`src/rtl/conf_pkg.sv`:
```
// conf_pkg: shared register map for conf_regs.
// Contains the register offsets, COR/CCSR bit positions, the CCSR writable
// mask, register reset values and the CCSR write-merge helper.
package conf_pkg;

  // Register offsets (register i sits at A[8:0] = 2*i)
  localparam int COR_IDX  = 0;
  localparam int CCSR_IDX = 1;

  // COR bit positions
  localparam int COR_INDEX_MSB = 5;
  localparam int COR_LEVLREQ   = 6;
  localparam int COR_SRESET    = 7;

  // CCSR bit positions
  localparam int CCSR_INTR   = 1;
  localparam int CCSR_PWRDWN = 2;
  localparam int CCSR_AUDIO  = 3;
  localparam int CCSR_IOIS8  = 5;

  // Plain read/write CCSR bits; Intr is write-1-to-clear, the rest read 0
  localparam logic [7:0] CCSR_WMASK =
    8'((1 << CCSR_PWRDWN) | (1 << CCSR_AUDIO) | (1 << CCSR_IOIS8));
  localparam logic [7:0] CCSR_INTR_MASK = 8'(1 << CCSR_INTR);

  // COR value held while the card core is in soft reset
  localparam logic [7:0] COR_SRESET_ONLY = 8'(1 << COR_SRESET);

  // Reset value of every register
  localparam logic [7:0] REG_RST = 8'h00;

  // Host write into CCSR: plain bits take the data, Intr clears on a 1
  function automatic logic [7:0] ccsr_write(input logic [7:0] cur,
                                            input logic [7:0] wdata);
    return (wdata & CCSR_WMASK) | (cur & CCSR_INTR_MASK & ~wdata);
  endfunction

endpackage

```
`src/rtl/strobe_sync.sv`:
```
// strobe_sync: 2-flop synchroniser with registered edge flags.
// rise_o/fall_o are high for one CLK on the same cycle sync_o changes.
// RST_VAL sets the reset level so idle-high strobes give no edge at reset exit.
module strobe_sync #(
  parameter logic RST_VAL = 1'b0
) (
  input  logic CLK,
  input  logic RESET,
  input  logic strobe_i,
  output logic sync_o,
  output logic rise_o,
  output logic fall_o
);

  logic meta_q;
  logic sync_q;
  logic rise_q;
  logic fall_q;

  // Two-stage synchroniser; edges computed from the stage feeding sync_q
  always_ff @(posedge CLK or posedge RESET) begin
    if (RESET) begin
      meta_q <= RST_VAL;
      sync_q <= RST_VAL;
      rise_q <= 1'b0;
      fall_q <= 1'b0;
    end else begin
      meta_q <= strobe_i;
      sync_q <= meta_q;
      rise_q <= meta_q & ~sync_q;
      fall_q <= ~meta_q & sync_q;
    end
  end

  assign sync_o = sync_q;
  assign rise_o = rise_q;
  assign fall_o = fall_q;

endmodule

```
`src/rtl/conf_regs.sv`:
```
// conf_regs: attribute-memory configuration registers (COR, CCSR, scratch)
// with interrupt request generation and optional COR soft-reset sequencing.
// Build option: define CONF_SRESET_EN to enable COR.SRESET soft reset and
// the RST_HOLD release window; otherwise COR[7] is plain storage.
// Handshake: the host has no valid/ready; a write is a WE low period with
// REGSELB low, and it commits on the synchronised WE rising edge.
module conf_regs
  import conf_pkg::*;
#(
  parameter int         NUM_REGS     = 4,
  parameter logic [5:0] CONFIG_INDEX = 6'd1,
  parameter int         PULSE_CYCLES = 8,
  parameter int         RST_HOLD     = 16
) (
  input  logic        CLK,
  input  logic        RESET,
  input  logic [7:0]  D_in,
  input  logic [15:0] A,
  input  logic        REGSELB,
  input  logic        OE,
  input  logic        WE,
  input  logic        IRQ_IN,
  output logic [7:0]  D_out,
  output logic        DDIR,
  output logic        CONFIGURED,
  output logic        IREQ,
  output logic        SOFT_RESET
);

  logic we_sync, we_rise, we_fall;
  logic rsel_sync, rsel_rise, rsel_fall;
  logic irq_sync, irq_rise, irq_fall;

  strobe_sync #(.RST_VAL(1'b1)) u_we_sync (
    .CLK(CLK), .RESET(RESET), .strobe_i(WE),
    .sync_o(we_sync), .rise_o(we_rise), .fall_o(we_fall));

  strobe_sync #(.RST_VAL(1'b1)) u_rsel_sync (
    .CLK(CLK), .RESET(RESET), .strobe_i(REGSELB),
    .sync_o(rsel_sync), .rise_o(rsel_rise), .fall_o(rsel_fall));

  strobe_sync #(.RST_VAL(1'b0)) u_irq_sync (
    .CLK(CLK), .RESET(RESET), .strobe_i(IRQ_IN),
    .sync_o(irq_sync), .rise_o(irq_rise), .fall_o(irq_fall));

  logic unused_sig;
  assign unused_sig = ^{A[15:10], we_fall, rsel_rise, rsel_fall, irq_sync, irq_fall};

  logic [9:0] cap_a_q, cap_a_d;
  logic [7:0] cap_d_q, cap_d_d;
  logic [7:0] regs_q [NUM_REGS];
  logic [7:0] regs_d [NUM_REGS];
  logic [7:0] pulse_cnt_q, pulse_cnt_d;
  logic       ireq_q, ireq_d;
  logic       wr_en;
  logic [7:0] wr_idx;
  logic       locked;
  logic       levl_req;
  logic       intr_set;

  // Read side is purely combinational so reads see no clock latency
  assign DDIR       = ~REGSELB & ~OE & A[9];
  assign CONFIGURED = (regs_q[COR_IDX][COR_INDEX_MSB:0] == CONFIG_INDEX);
  assign levl_req   = regs_q[COR_IDX][COR_LEVLREQ];
  assign IREQ       = ireq_q;

  // Read mux: even addresses inside the register range, otherwise zero
  always_comb begin
    D_out = 8'h00;
    if (!A[0]) begin
      for (int i = 0; i < NUM_REGS; i++) begin
        if (A[8:1] == 8'(i)) D_out = regs_q[i];
      end
    end
  end

  // Keep sampling address/data while the synced write strobe is active
  always_comb begin
    cap_a_d = cap_a_q;
    cap_d_d = cap_d_q;
    if (!we_sync && !rsel_sync) begin
      cap_a_d = A[9:0];
      cap_d_d = D_in;
    end
  end

  assign wr_en  = we_rise & cap_a_q[9] & ~cap_a_q[0];
  assign wr_idx = cap_a_q[8:1];

  // Register next state: host commit, then Intr set (set beats clear)
  always_comb begin
    regs_d = regs_q;
    for (int i = 0; i < NUM_REGS; i++) begin
      if (wr_en && wr_idx == 8'(i)) begin
        if (i == COR_IDX) begin
          regs_d[i] = cap_d_q;
        end else if (!locked) begin
          if (i == CCSR_IDX) regs_d[i] = ccsr_write(regs_q[i], cap_d_q);
          else               regs_d[i] = cap_d_q;
        end
      end
    end
    if (irq_rise) regs_d[CCSR_IDX][CCSR_INTR] = 1'b1;
`ifdef CONF_SRESET_EN
    if (regs_d[COR_IDX][COR_SRESET]) begin
      for (int i = 0; i < NUM_REGS; i++) begin
        if (i != COR_IDX) regs_d[i] = REG_RST;
      end
      regs_d[COR_IDX] = COR_SRESET_ONLY;
    end
`endif
  end

  assign intr_set = regs_d[CCSR_IDX][CCSR_INTR] & ~regs_q[CCSR_IDX][CCSR_INTR];

  // Pulse counter: loads on an Intr 0->1 in pulse mode, never restarts mid-pulse
  always_comb begin
    pulse_cnt_d = pulse_cnt_q;
    if (intr_set && CONFIGURED && !levl_req && pulse_cnt_q == 8'd0)
      pulse_cnt_d = 8'(PULSE_CYCLES);
    else if (pulse_cnt_q != 8'd0)
      pulse_cnt_d = pulse_cnt_q - 8'd1;
    ireq_d = CONFIGURED & (levl_req ? regs_q[CCSR_IDX][CCSR_INTR]
                                    : (pulse_cnt_q != 8'd0));
  end

  // Capture, register file, pulse counter and IREQ state
  always_ff @(posedge CLK or posedge RESET) begin
    if (RESET) begin
      cap_a_q     <= 10'd0;
      cap_d_q     <= 8'd0;
      for (int i = 0; i < NUM_REGS; i++) regs_q[i] <= REG_RST;
      pulse_cnt_q <= 8'd0;
      ireq_q      <= 1'b0;
    end else begin
      cap_a_q     <= cap_a_d;
      cap_d_q     <= cap_d_d;
      regs_q      <= regs_d;
      pulse_cnt_q <= pulse_cnt_d;
      ireq_q      <= ireq_d;
    end
  end

`ifdef CONF_SRESET_EN
  logic [7:0] hold_cnt_q, hold_cnt_d;

  // Non-COR writes are blocked in soft reset and during the release window
  assign locked     = regs_q[COR_IDX][COR_SRESET] | (hold_cnt_q != 8'd0);
  assign SOFT_RESET = regs_q[COR_IDX][COR_SRESET] | (hold_cnt_q != 8'd0);

  // Hold window starts when SRESET is cleared; re-setting SRESET cancels it
  always_comb begin
    hold_cnt_d = hold_cnt_q;
    if (regs_d[COR_IDX][COR_SRESET])      hold_cnt_d = 8'd0;
    else if (regs_q[COR_IDX][COR_SRESET]) hold_cnt_d = 8'(RST_HOLD);
    else if (hold_cnt_q != 8'd0)          hold_cnt_d = hold_cnt_q - 8'd1;
  end

  // Hold counter state
  always_ff @(posedge CLK or posedge RESET) begin
    if (RESET) hold_cnt_q <= 8'd0;
    else       hold_cnt_q <= hold_cnt_d;
  end
`else
  logic [7:0] unused_hold;
  assign unused_hold = 8'(RST_HOLD);
  assign locked      = 1'b0;
  assign SOFT_RESET  = 1'b0;
`endif

endmodule

```
`config.mk`:
```
export PLATFORM = ihp-sg13g2
export DESIGN_NAME = conf_regs
export DESIGN_NICKNAME = d
export VERILOG_FILES = /design/src/rtl/conf_pkg.sv /design/src/rtl/strobe_sync.sv /design/src/rtl/conf_regs.sv
export SDC_FILE = /design/constraint.sdc
export NUM_CORES = 1
export LEC_CHECK = 0
export ABC_AREA = 1
export BUFFER_PORTS_ARGS = -buffer_cell sg13g2_buf_1
export CAP_MARGIN = 0
export CORE_ASPECT_RATIO = 0.9
export CORE_MARGIN = 20
export CORE_UTILIZATION = 45
export CTS_BUF_LIST = sg13g2_buf_2
export CTS_CLUSTER_DIAMETER = 150
export DETAILED_ROUTE_END_ITERATION = 10
export GPL_TIMING_DRIVEN = 0
export MAX_ROUTING_LAYER = Metal4
export PLACE_DENSITY = 0.66
export SLEW_MARGIN = 20
export SYNTH_ARGS = -nofsm -noshare
export SYNTH_HDL_FRONTEND = slang
export SYNTH_SLANG_ARGS = --single-unit
export TNS_END_PERCENT = 10
```
`constraint.sdc`:
```
create_clock -name CLK -period 4.75 [get_ports CLK]
set_input_delay 0.95 -clock CLK [delete_from_list [all_inputs] [get_ports CLK]]
set_output_delay 0.95 -clock CLK [all_outputs]
set_load 0.01 [all_outputs]
```
Word level (Yosys, flattened, before mapping)
Index checks and enable logic that the tools add are counted.

Register bits: 67.

$add $sub $neg: 1. Eq/ne operators: 7. Mux-type cells: 10. Bitwise operators: 17. Reduce and logical (&&, ||, !) cells: 16.

Operators by type and width (count): $mux 8 (7); $eq 8x2->1 const B (4); $logic_not 8->1 (3); $eq 8x1->1 const B (2); $and 1x1->1 (8); $and 2x8->8 (1); $logic_and 1x1->1 (8); $not 8->8 (1); $or 6x8->8 (1); $reduce_bool 8->1 (1); $sub 8x1->8 const B (1); $eq 6x1->1 const B (1); $not 1->1 (6); $logic_not 1->1 (3); $mux 1 (2); $mux 2 (1); $reduce_bool 2->1 (1).

Logic depth before layout (Yosys ltp)
Gate-level depths: netlist (run 1).

Depth after elaboration: 10. Mapped depth: 8.

Cells and area by module
A second synthesis (run 1) with hierarchy kept.

Cell total of the unflattened synthesis: 318. Area, all modules: 5365.2 µm².

By module, submodules not included: conf_regs (instances 1, cells an instance 289, area an instance 4634.0 µm², sequential area each 2694.4 µm²); strobe_sync (u_rsel_sync ...) (instances 2, cells an instance 10, area an instance 246.8 µm², sequential area each 196.0 µm²); strobe_sync (u_irq_sync) (instances 1, cells an instance 9, area an instance 237.7 µm², sequential area each 196.0 µm²).

Worst setup path before layout (run 1)
Ideal clock, no wire load.

Kind: input to output. Start: input A[8]. End: output D_out[1]. Arrival: 1.653 ns. Slack: 2.147 ns. Cell stages on the path: 7. Buffers on the path: 0. Path through: inv_4 -> nand4_1 -> nor2_2 -> nand2_2 -> o21ai_1 -> nor2_1 -> nor2_1.

Cells in the longest elaborated chain, start to end: 6.

Ends and longest elaborated chain: start, declared (RTL line conf_regs.sv:18) `input logic [15:0] A,`; $logic_not 8->1 (RTL line conf_regs.sv:72) `if (A[8:1] == 8'(i)) D_out = regs_q[i];`; $mux 8 (3 in series) (RTL line conf_regs.sv:72); $mux 8 (*) (RTL line conf_regs.sv:72); $mux 8 (*) (RTL line conf_regs.sv:70) `if (!A[0]) begin`; end, declared (RTL line conf_regs.sv:23) `output logic [7:0] D_out,`.

Every way passes the cells marked *; elsewhere a longest branch is shown, timed or not.

Worst setup path in the final report (run 1)
Start: input A[8]. End: output D_out[3].

Same word-level chain as after synthesis.

==> results by group, run 1 <==
Setup path
  – Maximum fanout count along the critical path: 8
  – Critical path, cell by cell: buf_1 > inv_4 > nand4_1 > nor2_2 > nand2_2 > o21ai_1 > nor2_1 > nor2_1 > buf_1
  – Reg-to-reg slack, setup: 3.43 ns
  – Type of the worst setup path: input pin to primary output
  – Critical path's largest stage delay: 0.24 ns
  – Family with the most delay on the worst path: simple AND/OR/NAND/NOR gates
  – Slowest cell on the critical path: sg13g2_nor2_2
  – Arrival time of data at the critical path endpoint: about 2 ns
  – Worst path depth: 9
  – R2R cell count: 7
  – Critical path destination: D_out[3]
  – Startpoint of the worst-slack reg-to-reg timing path: cap_a_q[0]$_DFFE_PP0P_
  – Kind of start point of the critical path: input pin
  – CP Launch Point: A[8]
  – FF-to-FF End: regs_q[25]$_DFFE_PP0P_
  – Data required time at the worst endpoint: about 3.8 ns
  – Sort of element at the end of the critical path: primary output
  – Number of buffers and inverters on the critical path: 3

Clocking
  – Total clock buffers created by CTS: 17
  – CTS tree: done
  – Root cell of the clock tree: sg13g2_buf_2
  – Worst-Skew Late Latency: 0.31 ns
  – Post CTS Setup Buffer Count: 0
  – Maximum clock insertion buffer count: 2
  – H-tree depth: 4
  – Quantity of hold-fixing buffers added after cts: 0
  – Clock transition at the register clock pins on the worst setup and hold paths after CTS: 0.05 ns
  – CTS resizes: 0
  – Number of clock sinks: 63

Hold path
  – Tightest Hold Check Type: flip-flop to flip-flop
  – Launch point of the worst hold path: u_rsel_sync.meta_q$_DFF_PP1_

Floorplan
  – Row cnt: 25
  – Number of well taps: 0
  – Chip width: between 150 and 200 µm
  – Total I/O pin count: 42
  – Die ar.: ~0.021 mm²
  – Starting density of the core: between 40% and 50%
  – Core box area: 0.01052 mm²
  – Vert. Die Dim: around 140 µm

Detailed routing
  – DRC violations left: 0
  – Remaining number of nets flagged by the antenna check after routing: 0
  – DR WL Metal4: ~76 µm
  – Total routed wire length on the Metal2 layer: 4138 µm
  – Post-Route WL: 8682 µm
  – Overall via count from detail_route: roughly 2,100
  – Starting DRT DRC Count: around 120
  – Metal3 routed wirelength: between 4000 and 5000 µm
  – Per-cell routed wire length: between 20 and 25 µm
  – Detailed-router iteration count before antenna repair: 4
  – Vias/cell: 5.622

STA
  – Part of the cycle the worst path needs: a little under two thirds
  – Final number of setup-violating endpoints: 0
  – Max Transition Viols Final: 0
  – Final Critical Period: between 3 and 4 ns
  – Achievable frequency: roughly 330 MHz
  – Transition at the pin with the smallest max-transition slack: around 0.25 ns
  – RSZ-0062 raised after global routing: false
  – Final clock skew: 0.007338 ns
  – Relative slew margins: between 90% and 100%
  – Pins over their fanout limit: 1
  – TNS Setup: 0 ns
  – Hold violation total from the final report: 0

Logic synthesis
  – #FFs+latches synth: 63
  – Avg Cell Area, Syn: 16.85 µm²
  – Unique cell type count in the Yosys netlist: 22
  – Cell taking the most area after synthesis: sg13g2_dfrbpq_1
  – Dominant cell by count in the synthesized netlist: sg13g2_dfrbpq_1
  – Most used standard cells in the synthesized netlist: sg13g2_dfrbpq_1, sg13g2_nand2_1, sg13g2_o21ai_1
  – Most instantiated flip-flop cell in the synthesis netlist: sg13g2_dfrbpq_1
  – Synthesized netlist cell count: between 200 and 300
  – Post-synthesis net count: around 330
  – Yosys top cell area share: about 60%
  – Sequential cell area fraction in the yosys report: between 60 and 70%
  – Synth warnings: 1
  – Area contributors post-synth: sg13g2_dfrbpq_1, sg13g2_o21ai_1, sg13g2_nand2_1
  – Synthesized area: just over 0.005 mm²

Power and ir drop
  – Largest vdd supply drop: around 0.0015 V
  – Net switching power: approximately 0.18 mW
  – Clk pwr share: ~17%
  – Fraction of power consumed by combinational cells: 8.2%
  – Switching Fraction: 17.06%
  – Power per cell area: just under 200 mW/mm²
  – Reg power frac: ~75%
  – Internal power component: ~0.89 mW
  – Leakage component of the power: roughly 330 nW

Final layout
  – Layout filler cell count: between 600 and 700
  – Area of the multi-input gates: 0.001658 mm²
  – Nets: between 300 and 400
  – Sequential cell area: 0.003086 mm²
  – Antenna cells: 0
  – Ratio of cells with drive above 1 in the final layout: about 10%
  – Area growth, synth to finish: 10.51%
  – Post-Layout Cell Count: about 370

Global routing
  – Global Route Usage Sum: a little over 8%
  – Pin count of the biggest net entering global routing: 17
  – Global-route wire length before repair: 13,840 µm
  – Total grt overflow: 0
  – Number of antenna violations at the first check in global routing: 0
  – Via count of the first global-routing pass: about 2,200

Placed design
  – Hpwl dp: approximately 6800 µm
  – Final GP Congestion: approximately 0.66
  – Placed insts: 350
  – Number of port buffers: 33

Status
  – Run status: finished with violations
  – Failing checks: max-fanout violations

Run
  – Number of maximum-capacitance violations: 0
worst min-delay path by stage:
stage / to / slack [ns] / cells after the start
after global placement: u_rsel_sync.sync_o$_DFF_PP1_ / 0.19 / 0
after global routing: u_rsel_sync.sync_o$_DFF_PP1_ / 0.21 / 0
after floorplan: u_rsel_sync.sync_o$_DFF_PP1_ / 0.18 / 0
after CTS: u_rsel_sync.sync_o$_DFF_PP1_ / 0.21 / 0
final: u_rsel_sync.sync_o$_DFF_PP1_ / 0.20 / 0
after detailed placement: u_rsel_sync.sync_o$_DFF_PP1_ / 0.19 / 0
per-layer routing:
metal,GRT usage [%],up-vias,part of all wire [%]
Metal1,-,1146,-
Metal2,13.17,904,48
Metal3,10.78,19,51
Metal4,0,0,0.88
Metal5,-,-,0
cells by family after synthesis:
group / share of synthesized area [%]
mux: 0.7202
compound gates: 10.44
simple gates: 20.89
flops: 61.25
xor+xnor: 0.8642
buf+inv: 5.690
other cells: 0.1440
power groups by stage:
stage | Clock [mW] | Sequential [mW] | Combinational [mW]
floorplan | 0 | 0.810 | 0.0634
global placement | 0 | 0.815 | 0.0833
detailed placement | 0 | 0.813 | 0.0900
CTS | 0.185 | 0.803 | 0.0901
global route | 0.205 | 0.806 | 0.100
finish | 0.180 | 0.803 | 0.0883
sequential cells by signal, summed over array words and instances (netlist names), 8 cells and up:
signal and count:
regs_q 27, cap_a_q 10, cap_d_q 8, pulse_cnt_q 8
metrics by stage:
stage               worst slack [ns]  util, %  area (µm²)  hold slack (ns)  total power [mW]
finish                         1.738    52.91        5568           0.2049             1.072
global route                   1.574    52.91        5568           0.2100             1.111
CTS                            1.727    52.91        5568           0.2071             1.078
detailed placement             1.731    51.40        5409           0.1918            0.9035
global placement               1.725    50.16        5278           0.1856            0.8979
floorplan                      2.147        -        5039           0.1836            0.8738
cell usage in the layout (no fill, tap or decap), drive strengths merged:
cell type / synthesis / routed
a21oi: 14 / 14
buf: 8 / 76
dfrbpq: 63 / 63
inv: 37 / 38
mux2: 2 / 2
nand2: 54 / 54
nand2b: 1 / 1
nand3: 15 / 15
nand4: 1 / 1
nor2: 39 / 39
nor2b: 10 / 10
nor3: 6 / 6
nor4: 1 / 1
o21ai: 44 / 44
tielo: 1 / 1
xnor2: 2 / 2
xor2: 1 / 1
cell type report:
| class | instances | area share [%] |
|---|---|---|
| Inverter | 37 | 4.008 |
| Multi-Input combinational cell | 190 | 29.78 |
| Buffer | 8 | 1.140 |
| Sequential cell | 63 | 55.43 |
| Clock buffer | 17 | 2.770 |
| Tie cell | 1 | 0.1303 |
| Timing Repair Buffer | 51 | 6.647 |
| Clock inverter | 1 | 0.09775 |
Note: power is estimated with default switching activity, not from simulation.
==> inputs of run 2 (changes only) <==
--- a/config.mk
+++ b/config.mk
@@ -16,7 +16,7 @@
 export DETAILED_ROUTE_END_ITERATION = 10
 export GPL_TIMING_DRIVEN = 0
 export MAX_ROUTING_LAYER = Metal4
-export PLACE_DENSITY = 0.66
+export PLACE_DENSITY = 0.69
 export SLEW_MARGIN = 20
 export SYNTH_ARGS = -nofsm -noshare
 export SYNTH_HDL_FRONTEND = slang
==> constraint.sdc (replaced) <==
create_clock -name CLK -period 2.5 [get_ports CLK]
set_input_delay 0.5 -clock CLK [delete_from_list [all_inputs] [get_ports CLK]]
set_output_delay 0.5 -clock CLK [all_outputs]
set_load 0.01 [all_outputs]
==> results by group, run 2 (synthesis results as in run 1) <==
STA
  – TNS Setup: 0 ns (unchanged)
  – Relative slew margins: 88.72% (was 90.14%)
  – Achievable frequency: about 460 MHz
  – Pins over their fanout limit: 1 (unchanged)
  – Setup slack after layout: 0.3117 ns (was 1.738 ns)
  – RSZ-0062 raised after global routing: false (unchanged)
  – Transition at the pin with the smallest max-transition slack: 0.2828 ns (was 0.2471 ns)
  – Fin Hold WS: 0.1994 ns (was 0.2049 ns)
  – Final number of setup-violating endpoints: 0 (unchanged)
  – Hold violation total from the final report: 0 (unchanged)
  – Final Critical Period: around 2.2 ns
  – Max Transition Viols Final: 0 (unchanged)
  – Final clock skew: 0.007070 ns (was 0.007338 ns)
  – Part of the cycle the worst path needs: 87.53%

Setup path
  – FF-to-FF End: regs_q[26]$_DFFE_PP0P_ (was regs_q[25]$_DFFE_PP0P_)
  – Family with the most delay on the worst path: simple AND/OR/NAND/NOR gates (unchanged)
  – Reg-to-reg slack, setup: 1.23 ns (was 3.43 ns)
  – Number of buffers and inverters on the critical path: 3 (unchanged)
  – Startpoint of the worst-slack reg-to-reg timing path: cap_a_q[0]$_DFFE_PP0P_ (unchanged)
  – R2R cell count: 7 (unchanged)
  – Data required time at the worst endpoint: 2.00 ns (was 3.80 ns)
  – Slowest cell on the critical path: sg13g2_nor2_2 (unchanged)
  – Arrival time of data at the critical path endpoint: 1.69 ns (was 2.06 ns)
  – Maximum fanout count along the critical path: 8 (unchanged)
  – Critical path's largest stage delay: 0.27 ns (was 0.24 ns)
  – Sort of element at the end of the critical path: primary output (unchanged)
  – Kind of start point of the critical path: input pin (unchanged)
  – Type of the worst setup path: input pin to primary output (unchanged)
  – Critical path, cell by cell: buf_1 > inv_4 > nand4_1 > nor2_2 > nand2_2 > o21ai_1 > nor2_1 > nor2_1 > buf_1 (unchanged)

Clocking
  – Maximum clock insertion buffer count: 2 (unchanged)
  – CTS tree: done (unchanged)
  – Quantity of hold-fixing buffers added after cts: 0 (unchanged)
  – Total clock buffers created by CTS: 17 (unchanged)
  – Number of clock sinks: 63 (unchanged)
  – Post CTS Setup Buffer Count: 0 (unchanged)
  – H-tree depth: 4 (unchanged)
  – CTS resizes: 0 (unchanged)
  – Root cell of the clock tree: sg13g2_buf_2 (unchanged)
  – Worst-Skew Late Latency: 0.31 ns (about the same)
  – Clock transition at the register clock pins on the worst setup and hold paths after CTS: 0.05 ns (about the same)

Power and ir drop
  – Internal power component: 1.688 mW (was 0.8886 mW)
  – Clk pwr share: 16.8% (about the same)
  – Tot Pwr: 2.035 mW (was 1.072 mW)
  – Leakage component of the power: 329.5 nW (was 330.4 nW)
  – Net switching power: 0.3463 mW (was 0.1828 mW)
  – Largest vdd supply drop: 0.004464 V (was 0.001494 V)
  – Switching Fraction: 17.02% (was 17.06%)
  – Reg power frac: 75.0% (was 74.9%)
  – Power per cell area: 365.9 mW/mm² (was 192.5 mW/mm²)
  – Fraction of power consumed by combinational cells: 8.2% (about the same)

Detailed routing
  – DRC violations left: 0 (unchanged)
  – Remaining number of nets flagged by the antenna check after routing: 0 (unchanged)
  – Vias/cell: 5.864 (was 5.622)
  – Post-Route WL: 8924 µm (was 8682 µm)
  – Starting DRT DRC Count: 95 (was 122)
  – DR WL Metal4: 149 µm (was 76 µm)
  – Detailed-router iteration count before antenna repair: 6 (was 4)
  – Overall via count from detail_route: 2,152 (was 2,069)
  – Per-cell routed wire length: 24.32 µm (was 23.59 µm)
  – Total routed wire length on the Metal2 layer: 4225 µm (was 4138 µm)
  – Metal3 routed wirelength: 4549 µm (was 4467 µm)

Global routing
  – Global-route wire length before repair: 14,540 µm (was 13,840 µm)
  – Number of antenna violations at the first check in global routing: 0 (unchanged)
  – Global Route Usage Sum: 8.579% (was 8.278%)
  – Pin count of the biggest net entering global routing: 17 (unchanged)
  – Total grt overflow: 0 (unchanged)
  – Via count of the first global-routing pass: 2,334 (was 2,246)

Floorplan
  – Number of well taps: 0 (unchanged)
  – Row cnt: 25 (unchanged)
  – Starting density of the core: 47.88% (unchanged)
  – Core box area: 0.01052 mm² (unchanged)
  – Vert. Die Dim: 140.4 µm (unchanged)
  – Total I/O pin count: 42 (unchanged)
  – Chip width: 151.5 µm (unchanged)
  – Die ar.: 0.02127 mm² (unchanged)

Final layout
  – Area growth, synth to finish: 10.37% (was 10.51%)
  – Antenna cells: 0 (unchanged)
  – Largest reg by FF count: regs_q (unchanged)
  – Final design utilization: 52.84% (was 52.91%)
  – Nets: 398 (was 399)
  – Leading cell type in the layout, fill and taps excluded: sg13g2_dfrbpq_1 (unchanged)
  – Registers with the most flip-flops: regs_q (27), cap_a_q (10) (unchanged)
  – Ratio of cells with drive above 1 in the final layout: 10.08% (was 10.05%)
  – Top library cells by usage in the layout, fill and taps aside: sg13g2_dfrbpq_1, sg13g2_buf_1, sg13g2_nand2_1 (unchanged)
  – Post-Layout Cell Count: 367 (was 368)
  – Final Instance Area: 0.005561 mm² (was 0.005568 mm²)
  – Number of flip-flops in the largest register: 27 (unchanged)

Placed design
  – Hpwl dp: 6873 µm (was 6804 µm)
  – Worst slack, placed: 0.3130 ns (was 1.731 ns)
  – Placed cell areas: 0.005401 mm² (was 0.005409 mm²)
  – Number of port buffers: 33 (unchanged)
  – Placed insts: 349 (was 350)
  – Final GP Congestion: 0.6575 (was 0.6608)

Status
  – Run status: finished with violations (unchanged)
  – Failing checks: max-fanout violations (unchanged)

Run
  – Number of maximum-capacitance violations: 0 (unchanged)

Hold path
  – Worst Hold Path Cells: 0 (unchanged)
  – Tightest Hold Check Type: flip-flop to flip-flop (unchanged)
  – Hold-critical path endpoint: u_rsel_sync.sync_o$_DFF_PP1_ (unchanged)
  – Launch point of the worst hold path: u_rsel_sync.meta_q$_DFF_PP1_ (unchanged)
run 2: metal layers:
| metal | vias up | part of all wire [%] | global-route usage [%] |
|---|---|---|---|
| Metal1 | 1144 | - | - |
| Metal2 | 989 | 47 | 13.87 |
| Metal3 | 19 | 51 | 11.00 |
| Metal4 | 0 | 1.7 | 0 |
| Metal5 | - | 0 | - |
run 2: worst max-delay path by stage:
stage	startpoint	to	slack, ns	cells after the start
after floorplan	RESET	IREQ$_DFF_PP0_	0.69	1
after global placement	RESET	regs_q[19]$_DFFE_PP0P_	0.24	2
after detailed placement	A[8]	D_out[1]	0.31	9
after CTS	A[8]	D_out[1]	0.31	9
after global routing	A[8]	D_out[2]	0.18	9
final	A[8]	D_out[1]	0.31	9
run 2: area by class of cell:
cell class              instances  area [µm²]
plain buffers                   8       63.50
inverters                      37       223.2
fillers                       612        4962
repair buffers                 50       362.9
flip-flops and latches         63        3086
clock buffers                  17       154.2
tie cells                       1       7.258
multi-input cells             190        1658
clock inverters                 1       5.443
run 2: power by group through the flow:
stage,registers (mW),logic (mW),clock network (mW)
after detailed placement,1.55,0.167,0
after floorplan,1.54,0.120,0
final,1.53,0.167,0.342
after CTS,1.53,0.170,0.350
after global placement,1.55,0.158,0
after global routing,1.53,0.191,0.391
==> inputs of run 3 (changes only) <==
--- a/config.mk
+++ b/config.mk
@@ -16,9 +16,10 @@
 export DETAILED_ROUTE_END_ITERATION = 10
 export GPL_TIMING_DRIVEN = 0
 export MAX_ROUTING_LAYER = Metal4
-export PLACE_DENSITY = 0.69
+export PLACE_DENSITY = 0.68
 export SLEW_MARGIN = 20
 export SYNTH_ARGS = -nofsm -noshare
 export SYNTH_HDL_FRONTEND = slang
+export SYNTH_HIERARCHICAL = 1
 export SYNTH_SLANG_ARGS = --single-unit
 export TNS_END_PERCENT = 10
==> results by group, run 3 <==
Hold path
  – Worst Hold Path Cells: 0 (unchanged)
  – Launch point of the worst hold path: u_rsel_sync/meta_q$_DFF_PP1_ (was u_rsel_sync.meta_q$_DFF_PP1_)
  – Hold-critical path endpoint: u_rsel_sync/sync_o$_DFF_PP1_ (was u_rsel_sync.sync_o$_DFF_PP1_)
  – Tightest Hold Check Type: flip-flop to flip-flop (unchanged)

Final layout
  – Antenna cells: 0 (unchanged)
  – Post-Layout Cell Count: 375 (was 367)
  – Nets: 406 (was 398)
  – Number of flip-flops in the largest register: 27 (unchanged)
  – Leading cell type in the layout, fill and taps excluded: sg13g2_dfrbpq_1 (unchanged)
  – Area growth, synth to finish: 10.24% (was 10.37%)
  – Largest reg by FF count: regs_q (unchanged)
  – Registers with the most flip-flops: regs_q (27), cap_a_q (10) (unchanged)
  – Top library cells by usage in the layout, fill and taps aside: sg13g2_dfrbpq_1, sg13g2_buf_1, sg13g2_nand2_1 (unchanged)
  – Ratio of cells with drive above 1 in the final layout: 11.47% (was 10.08%)
  – Final design utilization: 51.19% (was 52.84%)

Power and ir drop
  – Clk pwr share: 17.1% (was 16.8%)
  – Reg power frac: 74.7% (was 75.0%)
  – Fraction of power consumed by combinational cells: 8.2% (about the same)
  – Switching Fraction: 17.25% (was 17.02%)
  – Largest vdd supply drop: 0.002330 V (was 0.004464 V)
  – Power per cell area: 359.5 mW/mm² (was 365.9 mW/mm²)
  – Tot Pwr: 2.023 mW (was 2.035 mW)
  – Leakage component of the power: 357.5 nW (was 329.5 nW)
  – Net switching power: 0.3489 mW (was 0.3463 mW)
  – Internal power component: 1.673 mW (was 1.688 mW)

Placed design
  – Final GP Congestion: 0.6289 (was 0.6575)
  – Placed insts: 357 (was 349)
  – Number of port buffers: 33 (unchanged)
  – Hpwl dp: 6911 µm (was 6873 µm)

Setup path
  – Startpoint of the worst-slack reg-to-reg timing path: cap_a_q[0]$_DFFE_PP0P_ (unchanged)
  – Arrival time of data at the critical path endpoint: 1.61 ns (was 1.69 ns)
  – R2R cell count: 7 (unchanged)
  – FF-to-FF End: regs_q[3]$_DFFE_PP0P_ (was regs_q[26]$_DFFE_PP0P_)
  – Maximum fanout count along the critical path: 8 (unchanged)
  – Data required time at the worst endpoint: 2.00 ns (about the same)
  – Kind of start point of the critical path: input pin (unchanged)
  – Type of the worst setup path: input pin to primary output (unchanged)
  – Reg-to-reg slack, setup: 1.21 ns (was 1.23 ns)
  – Sort of element at the end of the critical path: primary output (unchanged)

Clocking
  – CTS tree: done (unchanged)
  – Root cell of the clock tree: sg13g2_buf_2 (unchanged)
  – H-tree depth: 4 (unchanged)
  – Clock transition at the register clock pins on the worst setup and hold paths after CTS: 0.05 ns (about the same)
  – Total clock buffers created by CTS: 17 (unchanged)
  – Quantity of hold-fixing buffers added after cts: 0 (unchanged)
  – Maximum clock insertion buffer count: 2 (unchanged)
  – Number of clock sinks: 63 (unchanged)
  – Worst-Skew Late Latency: 0.32 ns (was 0.31 ns)
  – Post CTS Setup Buffer Count: 0 (unchanged)
  – CTS resizes: 0 (unchanged)

Logic synthesis
  – Synth warnings: 6 (was 1)
  – Synthesized netlist cell count: 307 (was 299)
  – Post-synthesis net count: 337 (was 329)
  – Synthesized area: 0.005104 mm² (was 0.005039 mm²)
  – Avg Cell Area, Syn: 16.63 µm² (was 16.85 µm²)

Floorplan
  – Starting density of the core: 46.43% (was 47.88%)
  – Row cnt: 26 (was 25)
  – Vert. Die Dim: 141.0 µm (was 140.4 µm)
  – Number of well taps: 0 (unchanged)
  – Chip width: 152.3 µm (was 151.5 µm)
  – Die ar.: 0.02147 mm² (was 0.02127 mm²)
  – Core box area: 0.01099 mm² (was 0.01052 mm²)
  – Total I/O pin count: 42 (unchanged)

STA
  – Pins over their fanout limit: 1 (unchanged)
  – TNS Setup: 0 ns (unchanged)
  – Hold violation total from the final report: 0 (unchanged)
  – RSZ-0062 raised after global routing: false (unchanged)
  – Part of the cycle the worst path needs: 84.27% (was 87.53%)
  – Transition at the pin with the smallest max-transition slack: 0.3845 ns (was 0.2828 ns)
  – Final Critical Period: 2.107 ns (was 2.188 ns)
  – Final number of setup-violating endpoints: 0 (unchanged)
  – Achievable frequency: 474.7 MHz (was 457.0 MHz)
  – Relative slew margins: 84.67% (was 88.72%)
  – Final clock skew: 0.009250 ns (was 0.007070 ns)
  – Max Transition Viols Final: 0 (unchanged)

Detailed routing
  – Vias/cell: 5.744 (was 5.864)
  – Remaining number of nets flagged by the antenna check after routing: 0 (unchanged)
  – Starting DRT DRC Count: 115 (was 95)
  – Post-Route WL: 9046 µm (was 8924 µm)
  – Per-cell routed wire length: 24.12 µm (was 24.32 µm)
  – Overall via count from detail_route: 2,154 (was 2,152)
  – Detailed-router iteration count before antenna repair: 4 (was 6)
  – DRC violations left: 0 (unchanged)

Status
  – Run status: finished with violations (unchanged)
  – Failing checks: max-fanout violations (unchanged)

Global routing
  – Pin count of the biggest net entering global routing: 17 (unchanged)
  – Number of antenna violations at the first check in global routing: 0 (unchanged)
  – Via count of the first global-routing pass: 2,271 (was 2,334)
  – Total grt overflow: 0 (unchanged)
  – Global-route wire length before repair: 14,320 µm (was 14,540 µm)
  – Global Route Usage Sum: 8.465% (was 8.579%)

Run
  – Number of maximum-capacitance violations: 0 (unchanged)
run 3: worst max-delay path by stage:
stage                     depth (start not counted)   from                     end  slack, ns
after CTS                                         9   A[8]                D_out[1]       0.40
after detailed placement                          9   A[8]                D_out[5]       0.41
after floorplan                                   7   A[7]                D_out[1]       0.82
final                                             9   A[8]                D_out[5]       0.39
after global placement                            2  RESET  cap_d_q[7]$_DFFE_PP0P_       0.35
after global routing                              9   A[8]                D_out[5]       0.27
run 3: worst max-delay path: stages:
cell            delay, ns
sg13g2_buf_1         0.07
sg13g2_inv_4         0.03
sg13g2_nand4_1       0.21
sg13g2_nor2_2        0.21
sg13g2_nand2_2       0.21
sg13g2_o21ai_1       0.17
sg13g2_nor2_1        0.06
sg13g2_nor2_1        0.05
sg13g2_buf_1         0.10
run 3: through the flow:
step	setup WS, ns	hold WS (ns)	cell area (µm²)
2_1_floorplan	0.8199	0.1836	5104
6_report	0.3932	0.1989	5626
4_1_cts	0.4046	0.2035	5626
3_5_place_dp	0.4067	0.1880	5467
5_1_grt	0.2741	0.2066	5626
3_3_place_gp	0.3519	0.1852	5343
run 3: per-layer routing:
metal / vias to the layer above / GRT usage (%) / wire length, µm
Metal5: - / - / 0
Metal1: 1161 / - / -
Metal3: 29 / 10.04 / 4061
Metal2: 964 / 14.79 / 4856
Metal4: 0 / 0 / 128
run 3: power groups by stage:
stage               registers, mW  logic, mW  clock network (mW)
floorplan                    1.53      0.121                   0
global placement             1.53      0.156                   0
detailed placement           1.53      0.167                   0
CTS                          1.51      0.169               0.354
global route                 1.51      0.192               0.391
finish                       1.51      0.166               0.345
run 3: cell type report:
cell class | instances | area, µm²
Sequential cell | 63 | 3086
Buffer | 8 | 63.50
Tie cell | 1 | 7.258
Clock buffer | 17 | 154.2
Multi-Input combinational cell | 191 | 1686
Clock inverter | 1 | 5.443
Fill cell | 627 | 5365
Inverter | 44 | 261.3
Timing Repair Buffer | 50 | 362.9
